**config.mk**
```make
export PLATFORM = ihp-sg13g2
export DESIGN_NAME = div_sequencer
export DESIGN_NICKNAME = d
export VERILOG_FILES = /design/src/rtl/div_pkg.sv /design/src/rtl/div_step.sv /design/src/rtl/div_sequencer.sv
export SDC_FILE = /design/constraint.sdc
export NUM_CORES = 1
export LEC_CHECK = 0
export BUFFER_PORTS_ARGS = -buffer_cell sg13g2_buf_4
export CORE_MARGIN = 22
export CORE_UTILIZATION = 55
export CTS_BUF_LIST = sg13g2_buf_4 sg13g2_buf_8
export CTS_CLUSTER_DIAMETER = 80
export CTS_CLUSTER_SIZE = 4
export DETAILED_ROUTE_END_ITERATION = 16
export PLACE_DENSITY = 0.76
export SYNTH_ARGS = -nofsm -noshare
export SYNTH_HDL_FRONTEND = slang
export SYNTH_SLANG_ARGS = --single-unit
```
**constraint.sdc**
```tcl
create_clock -name CLK -period 8.6 [get_ports CLK]
set_input_delay 2.58 -clock CLK [delete_from_list [all_inputs] [get_ports CLK]]
set_output_delay 2.58 -clock CLK [all_outputs]
set_load 0.01 [all_outputs]
```
**src/rtl/div_pkg.sv**
```systemverilog
// Shared types and constants for the RV32IM divide/remainder sequencer.
package div_pkg;

  typedef enum logic [1:0] {
    ST_IDLE = 2'd0,
    ST_CALC = 2'd1,
    ST_FIX  = 2'd2,
    ST_DONE = 2'd3
  } state_t;

  localparam logic [2:0] F3_DIV  = 3'b100;
  localparam logic [2:0] F3_DIVU = 3'b101;
  localparam logic [2:0] F3_REM  = 3'b110;
  localparam logic [2:0] F3_REMU = 3'b111;

  localparam logic [31:0] INT_MIN  = 32'h8000_0000;
  localparam logic [31:0] ALL_ONES = 32'hFFFF_FFFF;

endpackage

```
**src/rtl/div_step.sv**
```systemverilog
// One radix-2 restoring division iteration on unsigned magnitudes.
module div_step #(
  parameter int WIDTH = 32
) (
  input  logic [WIDTH-1:0] rem,
  input  logic [WIDTH-1:0] quo,
  input  logic [WIDTH-1:0] divisor,
  output logic [WIDTH-1:0] rem_next,
  output logic [WIDTH-1:0] quo_next
);

  // The shifted partial remainder needs one extra bit: it can reach
  // 2*divisor-1, and the trial subtraction's sign lands in the top bit.
  logic [WIDTH:0] shifted;
  logic [WIDTH:0] trial;

  // Shift {rem, quo} left, subtract, keep the difference only if non-negative.
  always_comb begin
    shifted  = {rem, quo[WIDTH-1]};
    trial    = shifted - {1'b0, divisor};
    quo_next = {quo[WIDTH-2:0], ~trial[WIDTH]};
    rem_next = trial[WIDTH] ? shifted[WIDTH-1:0] : trial[WIDTH-1:0];
  end

endmodule

```
**src/rtl/div_sequencer.sv**
```systemverilog
// Multi-cycle DIV/DIVU/REM/REMU controller for the EX stage. Works on
// magnitudes for 32 restoring steps, then fixes the sign of the selected
// result. Divide-by-zero and INT_MIN/-1 finish without iterating.
module div_sequencer
  import div_pkg::*;
#(
  parameter int WIDTH = 32
) (
  input  logic             CLK,
  input  logic             RESET,
  input  logic             START,
  input  logic [2:0]       FUNCT3,
  input  logic [WIDTH-1:0] OPERAND_A,
  input  logic [WIDTH-1:0] OPERAND_B,
  input  logic             FLUSH,
  output logic             STALL,
  output logic             BUSY,
  output logic             DONE,
  output logic [WIDTH-1:0] RESULT
);

  state_t           state;
  logic [4:0]       cnt;
  logic [WIDTH-1:0] rem_q;
  logic [WIDTH-1:0] quo_q;
  logic [WIDTH-1:0] dvs_q;
  logic             is_rem_q;
  logic             neg_quo_q;
  logic             neg_rem_q;

  logic [WIDTH-1:0] rem_next;
  logic [WIDTH-1:0] quo_next;

  logic             accept;
  logic             is_signed;
  logic             is_rem;
  logic             div_zero;
  logic             overflow;

  // Two's-complement magnitude of a signed operand; INT_MIN maps to 2^31,
  // which is still exact when read as unsigned.
  function automatic logic [WIDTH-1:0] abs_val(input logic signed [WIDTH-1:0] x);
    return x[WIDTH-1] ? WIDTH'(-x) : x;
  endfunction

  // Conditional negation used by the sign-fix step.
  function automatic logic [WIDTH-1:0] neg_if(input logic [WIDTH-1:0] x, input logic en);
    return en ? WIDTH'(-x) : x;
  endfunction

  // Decode the operation and the cases that need no iteration.
  always_comb begin
    is_signed = (FUNCT3 == F3_DIV) || (FUNCT3 == F3_REM);
    is_rem    = (FUNCT3 == F3_REM) || (FUNCT3 == F3_REMU);
    div_zero  = (OPERAND_B == '0);
    overflow  = is_signed && (OPERAND_A == INT_MIN) && (OPERAND_B == ALL_ONES);
    accept    = (state == ST_IDLE) && START && FUNCT3[2] && !FLUSH;
    STALL     = accept || (state == ST_CALC) || (state == ST_FIX);
  end

  div_step #(
    .WIDTH(WIDTH)
  ) u_step (
    .rem      (rem_q),
    .quo      (quo_q),
    .divisor  (dvs_q),
    .rem_next (rem_next),
    .quo_next (quo_next)
  );

  // Sequencer FSM with registered DONE/BUSY/RESULT; operand registers are
  // data only and are loaded on accept.
  always_ff @(posedge CLK) begin
    if (RESET) begin
      state  <= ST_IDLE;
      cnt    <= 5'd0;
      RESULT <= '0;
      DONE   <= 1'b0;
      BUSY   <= 1'b0;
    end else if (FLUSH) begin
      state <= ST_IDLE;
      DONE  <= 1'b0;
      BUSY  <= 1'b0;
    end else begin
      case (state)
        ST_IDLE: begin
          DONE <= 1'b0;
          if (accept) begin
            is_rem_q  <= is_rem;
            neg_quo_q <= is_signed && (OPERAND_A[WIDTH-1] ^ OPERAND_B[WIDTH-1]);
            neg_rem_q <= is_signed && OPERAND_A[WIDTH-1];
            quo_q     <= is_signed ? abs_val(OPERAND_A) : OPERAND_A;
            dvs_q     <= is_signed ? abs_val(OPERAND_B) : OPERAND_B;
            rem_q     <= '0;
            cnt       <= 5'd0;
            if (div_zero) begin
              RESULT <= is_rem ? OPERAND_A : ALL_ONES;
              state  <= ST_DONE;
              DONE   <= 1'b1;
            end else if (overflow) begin
              RESULT <= is_rem ? '0 : INT_MIN;
              state  <= ST_DONE;
              DONE   <= 1'b1;
            end else begin
              state <= ST_CALC;
              BUSY  <= 1'b1;
            end
          end
        end
        ST_CALC: begin
          rem_q <= rem_next;
          quo_q <= quo_next;
          cnt   <= cnt + 5'd1;
          if (cnt == 5'd31) begin
            state <= ST_FIX;
          end
        end
        ST_FIX: begin
          RESULT <= is_rem_q ? neg_if(rem_q, neg_rem_q) : neg_if(quo_q, neg_quo_q);
          state  <= ST_DONE;
          DONE   <= 1'b1;
          BUSY   <= 1'b0;
        end
        ST_DONE: begin
          state <= ST_IDLE;
          DONE  <= 1'b0;
        end
        default: begin
          state <= ST_IDLE;
          DONE  <= 1'b0;
          BUSY  <= 1'b0;
        end
      endcase
    end
  end

endmodule

```
## After elaboration in Yosys (flattened, before gate mapping)

Index checks and enable logic that the tools add are counted.

| storage, ports and cells | value |
|---|---|
| output and inout port bits | 35 |
| input bits | 71 |
| register bits after elaboration | 140 |

| operators by class | value |
|---|---|
| equal/unequal tests | 14 |
| add/sub/neg operators | 6 |
| reduce and logical (&&, ||, !) cells | 24 |
| muxes and demuxes | 33 |
| bitwise logic cells | 4 |

Operators with widths:

| cell | count |
|---|---|
| $mux W32 | 15 |
| $pmux W32 S2 | 3 |
| $neg A32 Y32 | 4 |
| $eq A32 B32 Y1 const B | 2 |
| $sub A33 B32 Y33 | 1 |
| $logic_not A32 Y1 | 1 |
| $reduce_and A4 Y1 | 4 |
| $pmux W5 S2 | 1 |
| $eq A3 B3 Y1 const B | 3 |
| $mux W2 | 4 |
| $pmux W2 S4 | 1 |
| $logic_and A1 B1 Y1 | 7 |
| $mux W1 | 6 |
| $ne A2 B2 Y1 const B | 3 |
| $add A5 B1 Y5 const B | 1 |
| $eq A5 B5 Y1 const B | 1 |
| $mux W5 | 1 |
| $eq A2 B2 Y1 const B | 2 |
| $logic_or A1 B1 Y1 | 4 |
| $reduce_bool A2 Y1 | 2 |
| $ne A3 B3 Y1 const B | 1 |
| $not A1 Y1 | 3 |
| $pmux W1 S3 | 1 |
| $reduce_and A3 Y1 | 1 |
| 9 further kinds | 9 |

## Logic depth before layout (Yosys ltp)

Gate-level depths: netlist of run 1.

| depth | value |
|---|---|
| depth after elaboration | 8 |
| mapped depth | 19 |
| mapped depth without buffers | 13 |

## Cells and area by module

Synthesis of run 1 repeated with hierarchy kept, for this count alone.

| unflattened totals | value |
|---|---|
| cell total of the unflattened synthesis | 1,566 |
| area total of the unflattened synthesis | 20,807.4 sq um |

Modules (own cells, without submodules):

| module | cells an instance | times used | area an instance (sq um) |
|---|---|---|---|
| div_sequencer | 1,124 | 1 | 16,427.8 |
| div_step | 442 | 1 | 4,379.6 |

## Least setup slack after synthesis of run 1

Ideal clock, no wire load.

| timing | value |
|---|---|
| path kind | input -> output |
| start point | input port FLUSH |
| end point | output port STALL |
| arrival time | 2.875 ns |
| buffers on the path | 1 |
| stages on the path | 4 |
| path slack | 3.145 ns |
| cells stage by stage | buf_1 -> nor2_1 -> nor3_1 -> a21oi_1 |

| between the ends | value |
|---|---|
| cells in the longest elaborated chain, start to end | 4 |

RTL lines:

| item | line | RTL |
|---|---|---|
| from (decl) | div_sequencer.sv:15 | `input logic FLUSH,` |
| $logic_not A1 Y1 | div_sequencer.sv:57 | `accept = (state == ST_IDLE) && START && FUNCT3[2] && !FLUSH;` |
| $logic_and A1 B1 Y1 | div_sequencer.sv:57 |  |
| $logic_or A1 B1 Y1 (2 in series) | div_sequencer.sv:58 | `STALL = accept \|\| (state == ST_CALC) \|\| (state == ST_FIX);` |
| to (decl) | div_sequencer.sv:16 | `output logic STALL,` |

No other way between the ends.

## Worst setup path after layout of run 1

| timing | value |
|---|---|
| start point | input port FUNCT3[2] |
| end point | output port STALL |

| between the ends | value |
|---|---|
| cells in the longest elaborated chain, start to end | 4 |

RTL lines:

| item | line | RTL |
|---|---|---|
| from (decl) | div_sequencer.sv:12 | `input logic [2:0] FUNCT3,` |
| $logic_and A1 B1 Y1 (2 in series) | div_sequencer.sv:57 |  |
| $logic_or A1 B1 Y1 (2 in series) | div_sequencer.sv:58 |  |

No other way between the ends.

==> results of run 1 <==
[flip-flops by register name (all words and copies together), names as in the netlist]
name and flops:
quo_q 32, BUSY 1, state 2, RESULT 32, DONE 1, is_rem_q 1
cnt 5, neg_quo_q 1, rem_q 32, dvs_q 32, neg_rem_q 1
[metrics by stage]
stage	total power, µW	worst slack [ns]	cells	area [µm²]	util
CTS	2360	2.93	1877	24300	0.646
finish	2360	2.94	1877	24300	0.646
detailed placement	1720	2.88	1816	23000	0.613
global route	2480	2.87	1877	24300	0.646
global placement	1700	3.01	1816	23000	0.613
floorplan	1580	3.15	1737	22000	-
[tightest hold or removal path: cells and delay by family (launching register included)]
| family | cells | cell delay (ns) |
|---|---|---|
| simple gates | 1 | 0.03 |
| flops | 1 | 0.18 |
| compound gates | 1 | 0.05 |
[report_power, final]
part / internal [µW] / switching (µW) / total (µW)
sequential: 1010 / 82.9 / 1100
combinational: 254 / 375 / 629
clock: 420 / 217 / 638
total: 1690 / 674 / 2360
[logic make-up (layout without fill, tap and decap cells)]
family | Yosys count | count (layout) | share of synthesized area
DFF | 140 | 140 | 0.327
and+or+nand+nor | 712 | 712 | 0.302
AOI/OAI and AO/OA | 356 | 356 | 0.175
other | 1 | 140 | 0.000346
buffers and inverters | 234 | 374 | 0.0872
xor gates and xnor gates | 152 | 152 | 0.105
muxes | 3 | 3 | 0.00259
[routing by layer]
layer / up-vias / GRT usage / wire (µm)
Metal1: 6001 / - / -
Metal2: 5284 / 0.272 / 24200
Metal3: 369 / 0.161 / 19500
Metal4: 2 / 0.000456 / 2130
Metal5: - / 0 / 25
[cell usage after synthesis]
cell type,count
a21o_1,37
a21o_2,1
a21oi_1,98
a21oi_2,1
a221oi_1,50
a22oi_1,20
and2_1,20
and3_1,6
and4_1,2
buf_1,115
buf_16,1
buf_2,17
buf_4,9
buf_8,9
dfrbpq_1,140
inv_1,82
inv_2,1
mux2_1,3
nand2_1,196
nand2b_1,52
nand3_1,58
nand3b_1,13
nand4_1,49
nor2_1,134
nor2b_1,31
nor3_1,68
nor4_1,18
nor4_2,7
o21ai_1,149
or2_1,19
or3_1,11
or4_1,28
tiehi,1
xnor2_1,100
xor2_1,52
[final cells by class]
type / count / area share
clock buffers: 49 / 0.0476
flip-flops and latches: 140 / 0.283
tie cells: 140 / 0.0419
multi-input cells: 1223 / 0.506
repair buffers: 230 / 0.100
clock inverters: 12 / 0.00269
inverters: 83 / 0.0187
[how the worst min path moves through the flow]
stage	end	slack, ns
after floorplan	quo_q[27]	0.27
after global placement	quo_q[27]	0.29
after detailed placement	RESULT[25]	0.30
after CTS	RESULT[25]	0.30
after global routing	quo_q[23]	0.32
final	RESULT[20]	0.30
==> metrics, run 1 <==
Worst Reg-to-Reg Cells 16; number of global-route vias before repair about 11000; CTS tree done; mapped cell area 21000 µm²; Vias/cell 6.21; WS Path Type primary input to primary output; grt ovf 0; H-tree depth 5; DRC 0; initial antenna violation count 0; Routed Wire Length 45800 µm; core footprint 37600 µm²; Tapcell Cnt 0; fin crit share 0.658; Routability Congestion around 0.54; HP Start RESULT[20]; Worst Hold Slack 0.300 ns; GRT Util Overall 0.105; RSZ-0062 raised after global routing no; pwr/cell area roughly 97 nW/µm²; CTS root buf buf_8; first-pass GRT wire length 72700 µm; status complete, but fails checks; r2r setup slk 5.45 ns; WP buf/inv 2; Peak Freq roughly 180 MHz; I/O pin cnt 106; post-route ant nets 0; Synth Instances 1598; worst r2r dst rem_q[17]; CP max stage cell buf_4; synth top area cells dfrbpq_1 (33%), xnor2_1 (6.9%), nand2_1 (6.8%); DR vias ~12000; VDD IR max 2530 µV; Worst slew margin 0.824; Clk pin slew, worst setup/hold paths 0.03 ns; worst-path maximum fanout 4; max-fanout violation count 1; Initial Utilization 0.559; skew final 0.0115 ns; filler cell count 1994; Seq/Total Area, Yosys 0.327; crit-path leading delay family simple AND/OR/NAND/NOR gates; Crit path top cell by count buf_4; number of port buffers between 100 and 150; Crit. path cell count 6; fin crit period 5.66 ns; Final Hold Fails 0; chip width ~240 µm; CTS Sinks 140; Reg area 6860 µm²; CP max stage delay roughly 0.12 ns; failing checks max-fanout violations; Leak Pwr 0.955 µW; post-CTS sizing 0; Final setup viols 0; First DRT Iteration DRCs ~840; site row count 51; Setup TNS 0 ns; CP cell instances buf_4, nand2_1, nor2_1, nor3_1, a21oi_1, buf_4; count of final max-slew check failures 0; total CTS buffers 49; hold path depth 2; fin nets 1938; Critical Path End Type primary output; Setup crit end STALL; Avg Cell Area, Syn 13.1 µm²; most frequent cells in the layout nand2_1 (196), o21ai_1 (149), dfrbpq_1 (140), tiehi (140), nor2_1 (134); first-pass iteration count of the detailed router 5; die height 239 µm; n_diodes 0; clk buf depth 3; Clk Latency, worst-skew pair 0.31 ns; footprint of the multi-input gates 12300 µm²; post-synthesis cell type count 35; synthesized flop and latch total 140; CP Launch Type primary input; hold crit path type flop to flop; fraction of layout cells with a size suffix above 1 0.0874; Area Overhead vs Synth 15.7%; dpl hpwl 37000 µm; largest area contributor in the netlist dfrbpq_1; per-cell routed wire length 24.4 µm; post-CTS setup buffer count 0; FF-to-FF Start rem_q[12]; origin of the worst setup path FUNCT3[2]; required time of the critical path approximately 6 ns; Worst Max-Slew Pin Slew 0.442 ns; Maximum Capacitance Violations 0; crit path DAT just over 3 ns; full die area 57300 µm²; largest net degree at the start of global routing 17; most common cell after layout, fill and taps aside nand2_1; hold_buf cts 0; Synth top area share 0.327; Synth warnings 1
Note: power is estimated with default switching activity, not from simulation.
==> run 2: changes to the inputs <==
Settings changed: ABC_AREA from default to 1, PLACE_DENSITY 0.76 to 0.79.
Clock period 8.6 ns to 4.6 ns, I/O delays scaled along.
==> run 2 against run 1 <==
  * The run still ends with max-fanout violations unresolved
  * Cell count up 2.9%
  * Routed wire length decreased by 8.8%
  * Critical path depth up 33
  * Flip-flop and latch count unchanged
  * Via count is 5.5% lower
  * Synthesized cell count down 0.31%
  * Non-clock buffer count unchanged
  * Clock power increased by 88%
  * Sequential share of layout area up 0.90 points
  * Largest cell class unchanged
  * Highest routed layer unchanged
==> metrics, run 2 <==
status complete, but fails checks; failing checks max-fanout violations; Synth Instances 1593; Crit path top cell by count nor2_2; crit path DAT 4.56 ns; H-tree depth 5; Worst Max-Slew Pin Slew 0.354 ns; DR vias 11000; GRT Util Overall 0.0996; WS Path Type primary input to flop; grt ovf 0; Tapcell Cnt 0; CTS Sinks 140; skew final 0.0198 ns; Synth top area share 0.345; fin crit share 0.952; Maximum Capacitance Violations 0; Initial Utilization 0.554; Final setup viols 0; synthesized flop and latch total 140; Final Hold Fails 0; Seq/Total Area, Yosys 0.345; full die area 54800 µm²; Post-synth top cells nand2_1 (223), o21ai_1 (200), a21oi_1 (184); total CTS buffers 49; largest area contributor in the netlist dfrbpq_1; core footprint between 30000 and 40000 µm²; synth top area cells dfrbpq_1 (35%), o21ai_1 (9.1%), a21oi_1 (8.4%); most common cell after layout, fill and taps aside nand2_1; mapped cell area ~20000 µm²; fin nets approximately 2000; initial antenna violation count 0; dpl hpwl 34200 µm; hold crit path type flop to flop; CP max stage cell nor3_2; Synth warnings 1; Clk pin slew, worst setup/hold paths 0.03 ns; First DRT Iteration DRCs 554; Routability Congestion 0.534; post-route ant nets 0; Peak Freq 228 MHz; first-pass GRT wire length 65300 µm; Area Overhead vs Synth 18.5%; pwr/cell area 196 nW/µm²; fin crit period 4.38 ns; VDD IR max 6570 µV; CP max stage delay between 0.15 and 0.2 ns; CP Launch Type primary input; count leader, synth nand2_1; Routed Wire Length 41800 µm; most frequent cells in the layout nand2_1 (222), o21ai_1 (200), a21oi_1 (183), inv_1 (165), nor2_1 (153); hold_buf cts 0; max-fanout violation count 1; die height 234 µm; Clk Latency, worst-skew pair 0.32 ns; chip width 234 µm; Finished Core Util 0.656; DRC 0; clk buf depth 3; Vias/cell around 5.7; ys flop type dfrbpq_1; Worst slew margin 0.859; first-pass iteration count of the detailed router 5; number of port buffers 105; filler cell count between 1500 and 2000; site row count 50; per-cell routed wire length ~22 µm; post-synthesis cell type count 35; required time of the critical path 4.79 ns; final instance area roughly 24000 µm²; count of final max-slew check failures 0; number of global-route vias before repair roughly 11000; fraction of layout cells with a size suffix above 1 0.138; worst-path maximum fanout 7; n_diodes 0; placed cell areas 22200 µm²; CTS root buf buf_8; largest net degree at the start of global routing 17; I/O pin cnt 106; Critical Path End Type flop; CTS tree done; Leak Pwr 0.882 µW; Avg Cell Area, Syn 12.5 µm²
==> run 2: changes by cell type after synthesis, sizes merged, moves of 33 or more <==
cell    before  now
inv         83  176
a21oi       99  189
nand3       58  127
nor2       134  196
buf        151   91
o21ai      149  200
xnor2      100   56
a221oi      50    7
nor3        68   27
nand4       49   10
nand2      196  234
xor2        52   18
a21o        38    5
==> run 2: cells by family (layout without fill, tap and decap cells) <==
kind of cell              after synthesis  after routing  share of synthesized area
buffers and inverters                 267            467                      0.104
DFF                                   140            140                      0.345
AOI/OAI and AO/OA                     435            435                      0.206
muxes                                   1              1                   0.000914
and+or+nand+nor                       675            675                      0.290
xor gates and xnor gates               74             74                     0.0541
other                                   1            140                   0.000366
==> run 2: through the flow <==
| step | TNS (ns) | worst slack (ns) | hold slack [ns] | cells | power [µW] |
|---|---|---|---|---|---|
| 2_1_floorplan | 0 | 0.388 | 0.270 | 1732 | 3100 |
| 3_3_place_gp | 0 | 0.0214 | 0.283 | 1868 | 3360 |
| 3_5_place_dp | -3.40 | -0.147 | 0.289 | 1868 | 3400 |
| 4_1_cts | 0 | 0.163 | 0.296 | 1929 | 4600 |
| 5_1_grt | -0.00248 | -0.00229 | 0.317 | 1932 | 4860 |
| 6_report | 0 | 0.223 | 0.291 | 1932 | 4610 |
==> run 2: repair_timing <==
item / CTS / global route
setup buffers: 0 / 3
endpoints found under the setup margin: 0 / 32
gates resized for setup: 0 / 8
endpoints found under the hold margin: 0 / 0
==> run 2: path summary, 6_finish.rpt <==
| kind | start | endpoint | slack (ns) | depth (start not counted) |
|---|---|---|---|---|
| worst min register to register | cnt[2] | cnt[2] | 0.29 | 2 |
| worst min-delay path | cnt[2] | cnt[2] | 0.29 | 2 |
| worst max register to register | rem_q[0] | rem_q[8] | 0.90 | 43 |
| worst max-delay path | OPERAND_B[0] | RESULT[22] | 0.22 | 39 |
==> run 2: where the power goes <==
group | switching, µW | internal [µW] | total (µW)
combinational | 787 | 493 | 1280
clock | 411 | 786 | 1200
sequential | 164 | 1970 | 2130
total | 1360 | 3250 | 4610
==> run 2: routing by layer <==
layer | GRT usage | vias up | wire length, µm
Metal2 | 0.231 | 4815 | 20200
Metal1 | - | 5911 | -
Metal3 | 0.171 | 286 | 19800
Metal4 | 0.00313 | 3 | 1700
Metal5 | 0 | - | 37
==> run 2: critical path, delay by kind of cell <==
family	cells	cell delay, ns
buffers and inverters	11	0.71
AOI/OAI and AO/OA	2	0.21
and+or+nand+nor	26	2.25
==> run 2: final cells by class <==
type                            count  area [µm²]  share of cell area
Clock buffer                       49        1160              0.0491
Clock inverter                     12        65.3             0.00278
Inverter                          176        1010              0.0430
Multi-Input combinational cell   1185       10900               0.465
Sequential cell                   140        6860               0.292
Tie cell                          140        1020              0.0432
Timing Repair Buffer              230        2470               0.105
